--- config.mk ---
export PLATFORM = asap7
export DESIGN_NAME = instr_fetch_unit
export DESIGN_NICKNAME = d
export VERILOG_FILES = /design/src/rtl/instr_fetch_unit.sv
export SDC_FILE = /design/constraint.sdc
export NUM_CORES = 1
export LEC_CHECK = 0
export ABC_AREA = 1
export BUFFER_PORTS_ARGS = -buffer_cell BUFx2_ASAP7_75t_R
export CAP_MARGIN = 20
export CORE_MARGIN = 1
export CORE_UTILIZATION = 25
export CORNER = WC
export DETAILED_ROUTE_END_ITERATION = 16
export PLACE_DENSITY = 0.5
export RECOVER_POWER = 25
export SETUP_SLACK_MARGIN = 40.0
export SYNTH_ARGS = -nofsm -noshare
export SYNTH_HDL_FRONTEND = slang
export SYNTH_SLANG_ARGS = --single-unit
export TNS_END_PERCENT = 1
--- constraint.sdc ---
# times in ps, capacitances in fF
create_clock -name clk -period 860 [get_ports clk]
set_clock_uncertainty 20 [all_clocks]
set_input_delay 215 -clock clk [delete_from_list [all_inputs] [get_ports clk]]
set_output_delay 215 -clock clk [all_outputs]
set_load 2 [all_outputs]
--- src/rtl/instr_fetch_unit.sv ---
// Instruction fetch front end: credit-limited word fetch, in-order response FIFO, redirect flush.
// Optional opcode predecode into instr_illegal when PREDECODE_EN is defined.
module instr_fetch_unit #(
   parameter int unsigned DEPTH    = 4,
   parameter logic [31:0] RESET_PC = 32'h0000_0000,
   parameter int unsigned PC_STEP  = 4
) (
   input  logic        clk,
   input  logic        rst,
   output logic        mem_req,
   output logic [31:0] mem_addr,
   input  logic        mem_gnt,
   input  logic        mem_rvalid,
   input  logic [31:0] mem_rdata,
   output logic [31:0] instruction,
   output logic [31:0] instr_pc,
   output logic        instr_valid,
   input  logic        instr_ready,
   input  logic        redirect,
   input  logic [31:0] redirect_pc,
   output logic        instr_illegal
);

   localparam int unsigned AW = $clog2(DEPTH);
   localparam int unsigned CW = AW + 1;

   logic [31:0]   fetch_pc, resp_pc;
   logic [CW-1:0] outstanding, stale, count;
   logic [AW-1:0] wr_ptr, rd_ptr;
   logic [31:0]   data_mem [DEPTH];
   logic [31:0]   pc_mem   [DEPTH];
   logic          valid_q;
   logic [31:0]   instr_q, pc_q;

   logic          xfer, rsp, drop, push, pop, head_sel;
   logic [CW:0]   used;
   logic [31:0]   fetch_n, resp_n, redirect_word, head_data, head_pc;
   logic [CW-1:0] out_n, stale_n, count_n;
   logic [AW-1:0] wr_n, rd_n;
   logic          unused_low_bits;

   assign redirect_word   = {redirect_pc[31:2], 2'b00};
   assign unused_low_bits = ^redirect_pc[1:0];

   // Credit covers both in-flight requests and buffered entries
   assign used    = {1'b0, outstanding} + {1'b0, count};
   assign mem_req = !rst && (used < (CW+1)'(DEPTH));

   assign xfer = mem_req && mem_gnt;
   assign rsp  = mem_rvalid;
   assign drop = rsp && (stale != '0);
   assign push = rsp && (stale == '0) && !redirect;
   assign pop  = valid_q && instr_ready;

   always_comb begin
      out_n   = outstanding + CW'(xfer) - CW'(rsp);
      fetch_n = fetch_pc;
      resp_n  = resp_pc;
      stale_n = stale;
      count_n = count;
      wr_n    = wr_ptr;
      rd_n    = rd_ptr;
      if (redirect) begin
         // Everything still in flight after this edge belongs to the old stream
         fetch_n = redirect_word;
         resp_n  = redirect_word;
         stale_n = out_n;
         count_n = '0;
         wr_n    = '0;
         rd_n    = '0;
      end else begin
         if (xfer) fetch_n = fetch_pc + 32'(PC_STEP);
         if (drop) stale_n = stale - CW'(1);
         if (push) begin
            resp_n = resp_pc + 32'(PC_STEP);
            wr_n   = wr_ptr + AW'(1);
         end
         if (pop) rd_n = rd_ptr + AW'(1);
         count_n = count + CW'(push) - CW'(pop);
      end
   end

   // Next head comes from the word being written when it lands at the new read slot
   assign head_sel  = push && (wr_ptr == rd_n);
   assign head_data = head_sel ? mem_rdata : data_mem[rd_n];
   assign head_pc   = head_sel ? resp_pc   : pc_mem[rd_n];

`ifdef PREDECODE_EN
   logic ill_mem [DEPTH];
   logic ill_push, head_ill, ill_q;

   always_comb begin
      ill_push = 1'b1;
      case (mem_rdata[31:28])
         4'h0, 4'h1, 4'h2, 4'h3, 4'h4, 4'h5, 4'h6,
         4'h8, 4'hB, 4'hC, 4'hD: ill_push = 1'b0;
         default:               ill_push = 1'b1;
      endcase
   end

   assign head_ill = head_sel ? ill_push : ill_mem[rd_n];

   always_ff @(posedge clk) begin
      if (push) ill_mem[wr_ptr] <= ill_push;
   end

   always_ff @(posedge clk) begin
      if (rst)                 ill_q <= 1'b0;
      else if (count_n != '0)  ill_q <= head_ill;
      else                     ill_q <= 1'b0;
   end

   assign instr_illegal = ill_q;
`else
   assign instr_illegal = 1'b0;
`endif

   always_ff @(posedge clk) begin
      if (push) begin
         data_mem[wr_ptr] <= mem_rdata;
         pc_mem[wr_ptr]   <= resp_pc;
      end
   end

   always_ff @(posedge clk) begin
      if (rst) begin
         fetch_pc    <= RESET_PC;
         resp_pc     <= RESET_PC;
         outstanding <= '0;
         stale       <= '0;
         count       <= '0;
         wr_ptr      <= '0;
         rd_ptr      <= '0;
         valid_q     <= 1'b0;
         instr_q     <= '0;
         pc_q        <= '0;
      end else begin
         fetch_pc    <= fetch_n;
         resp_pc     <= resp_n;
         outstanding <= out_n;
         stale       <= stale_n;
         count       <= count_n;
         wr_ptr      <= wr_n;
         rd_ptr      <= rd_n;
         valid_q     <= (count_n != '0);
         if (count_n != '0) begin
            instr_q <= head_data;
            pc_q    <= head_pc;
         end
      end
   end

   assign mem_addr    = fetch_pc;
   assign instruction = instr_q;
   assign instr_pc    = pc_q;
   assign instr_valid = valid_q;

endmodule

==> impl_metrics.py <==
metrics = {
    "hold_path": {
        "hold_start": "resp_pc[30]",
        "worstHoldPathType": "reg -> reg",
    },
    "worst_setup_path": {
        "crit_fanout": 15,
        "reg2reg_to": "instr_pc[16]",
        "crit_start": "stale[0]",
        "cp_data_required_time_ps": 950,
        "reg2regPathDepth": 18,
        "endpoint": "instr_pc[16]",
        "r2r-start": "stale[0]",
        "worst-setup-path-type": "reg -> reg",
        "reg2reg_slack_ps": 52,
        "crit_path_end_kind": "flop",
        "cp-start-kind": "flop",
        "cp.arrival_ps": 899,
    },
    "global_routing": {
        "grt_pass1_vias": 18200,
        "grt_use_total_pct": 6.07,
        "grt_pass1_wl_mm": 10.4,
        "grt_overflow": 0,
        "grt_max_degree": 83,
    },
    "synthesis": {
        "netlist.area_leader.share_pct": 37.0,
        "synth_area_per_cell_sq_um": 0.122,
        "syn_area_sq_um": 302,
        "ys_top_cells_by_count": "NOR2x1, DFFHQNx1, AO21x1, NAND2x1, OAI21x1",
        "synth_area_leaders": "DFFHQNx1, NOR2x1, OAI21x1, AO21x1, NAND2x1",
        "yosysMostFrequentCell": "NOR2x1",
        "postSynthCellCount": 2471,
        "synth_top_area_cell": "DFFHQNx1",
        "synth_seq_cells": 384,
        "ys_warn_count": 1,
        "synth_cell_types": 31,
        "async_reset_ff_share_pct": 0,
        "ys_seq_area_share_pct": 37.0,
        "synth-main-ff-cell": "DFFHQNx1",
    },
    "timing": {
        "max_freq_mhz": 1240,
        "fin_crit_sh_pct": 94.0,
        "hold_violations": 0,
        "worstMarginPinSlew_ps": 444,
        "setup_viol": 0,
        "period_needed_ps": 808,
        "rsz0062_at_grt": "yes",
        "fin_setup_tns_ps": 0,
        "maxSlewHeadroom_pct": -38.9,
        "slew_viol_final": 76,
        "worst_slack_ps": 51.6,
    },
    "final_layout": {
        "area_growth_pct": 9.31,
        "nFillCells": 5552,
        "antenna_cells": 0,
        "fin_cells": 2912,
        "multi_input_area_sq_um": 171,
        "final_util_pct": 27.5,
        "register_area_sq_um": 112,
        "drive_gt1_share_pct": 15.4,
        "fin_nets": 2647,
    },
    "route": {
        "viasPerCell": 6.71,
        "drcViolationCount": 0,
        "vias": 19500,
        "drtIter0Drc": 338,
        "wl_mm": 6.93,
        "routedWlPerCell_microns": 2.38,
        "ant_nets": 0,
        "drt-pass1-iter-count": 4,
    },
    "clock_tree": {
        "clock-sinks": 384,
        "numCtsBuffers": 25,
        "cts_tree": "done",
        "post-cts-setup-buffer-count": 0,
        "cts_max_path_buffers": 3,
        "ctsResizeCount": 0,
        "clock_latency_ps": 140,
        "holdBufCountCts": 0,
        "cts_root_buffer": "BUFx8",
        "cts.clk_slew.worst_paths_ps": 23,
        "h-tree-depth": 1,
    },
    "power_and_ir_drop": {
        "comb_power_share_pct": 28.0,
        "clock_power_share_pct": 27.9,
        "power_density_mw_per_mm2": 3940,
        "p_int_mw": 0.897,
        "p_leak_nw": 3960,
        "power_mw": 1.30,
        "p_sw_mw": 0.400,
        "seqPwrFrac_pct": 44.2,
        "vdd_drop_max_mv": 1.84,
        "switching_share_pct": 30.8,
    },
    "die": {
        "die_x_microns": 36.8,
        "rows": 128,
        "dieArea_sq_mm": 0.00135,
        "fp.dieH_microns": 36.8,
        "io_pins": 169,
        "initial_core_util_pct": 25.2,
        "core-area_sq_mm": 0.00120,
    },
    "place": {
        "place_hpwl_mm": 4.81,
        "gp_congestion": 0.530,
        "pre_cts_ws_ps": -1.00,
        "dp.cells": 2869,
        "port_buffers": 161,
    },
    "status": {
        "status": "complete, but fails checks",
        "violations": "slew limit",
    },
    "job": {
        "maxCapViolations": 0,
    },
}
[through the flow]
stage / hold slack (ps) / cell area (sq um)
final: 79.2 / 330
after detailed placement: 78.6 / 319
after floorplan: 75.2 / 304
after global routing: 83.9 / 330
after global placement: 78.6 / 319
after CTS: 79.4 / 331
[worst max-delay path, cell delays in order (launching register included)]
cell and delay (ps):
DFFHQNx1 92, NAND2x1 28, INVx1 27, NAND2x1 39, NOR2x2 30, NAND2x2 24
BUFx2 64, AND2x2 52, FAx1 27, XOR2x2 56, XOR2x2 43, INVx1 14
OA21x2 32, INVx2 12, OAI21x1 24, BUFx5 72, BUFx5 66, OAI21x1 24
NOR2x1 22
[kinds of logic (layout without fill, tap and decap cells)]
| kind of cell | after synthesis | in the layout | synth area share, % |
|---|---|---|---|
| simple gates | 1117 | 1117 | 34.3 |
| other cells | 1 | 5 | 0.0145 |
| xor+xnor | 14 | 14 | 0.743 |
| compound gates | 629 | 629 | 21.3 |
| fa+ha+maj | 1 | 1 | 0.0675 |
| buf+inv | 325 | 441 | 6.54 |
| flops | 384 | 384 | 37.0 |
[power groups by stage]
stage	registers, mW	logic (mW)	clock network [mW]
detailed placement	0.589	0.368	0
global placement	0.589	0.367	0
floorplan	0.586	0.310	0
CTS	0.575	0.369	0.371
global route	0.578	0.388	0.383
finish	0.575	0.364	0.362
[sequential cells by signal, summed over array words and instances (netlist names)]
register and count:
data_mem 128, pc_mem 120, instruction 32, instr_pc 30, mem_addr 30, resp_pc 30, count 3, outstanding 3
stale 3, rd_ptr 2, wr_ptr 2, instr_valid 1
[placed cells by master, fill, tap and decap left out, types with 6 or more instances in the layout]
master / count
XOR2x2: 14
DFFHQNx1: 384
NOR2x1: 686
BUFx6f: 17
AND4x1: 6
NAND2x1: 257
OA21x2: 56
AND3x1: 31
BUFx16f: 22
AO21x1: 280
INVx1: 153
BUFx3: 19
AND2x2: 32
AOI21x1: 66
BUFx5: 18
BUFx2: 187
OAI21x1: 220
OR3x1: 22
NAND3x1: 72
[per-layer routing]
| layer | vias to the layer above | GRT usage, % | wire (microns) |
|---|---|---|---|
| M1 | 8087 | - | - |
| M2 | 10800 | 16.6 | 3470 |
| M3 | 562 | 11.0 | 2950 |
| M7 | - | 0 | 0 |
| M5 | 0 | 0.823 | 144 |
| M6 | 0 | 0 | 0 |
| M4 | 112 | 1.23 | 362 |
[area by class of cell]
type                       instances  share of cell area, %
tap                              321                   2.83
clock inverter                     6                  0.322
multi-input combinational       1761                   51.6
timing repair buffer             239                   5.97
tie                                5                 0.0662
inverter                         160                   2.21
sequential                       384                   33.9
clock buffer                      36                   3.12
[how the worst min path moves through the flow]
stage | to | slack, ps | depth (start not counted)
after detailed placement | resp_pc[30] | 79 | 2
final | resp_pc[30] | 79 | 2
after floorplan | resp_pc[30] | 75 | 2
after global routing | resp_pc[30] | 84 | 2
after global placement | resp_pc[30] | 79 | 2
after CTS | resp_pc[30] | 79 | 2
(Power assumes the default switching activity.)
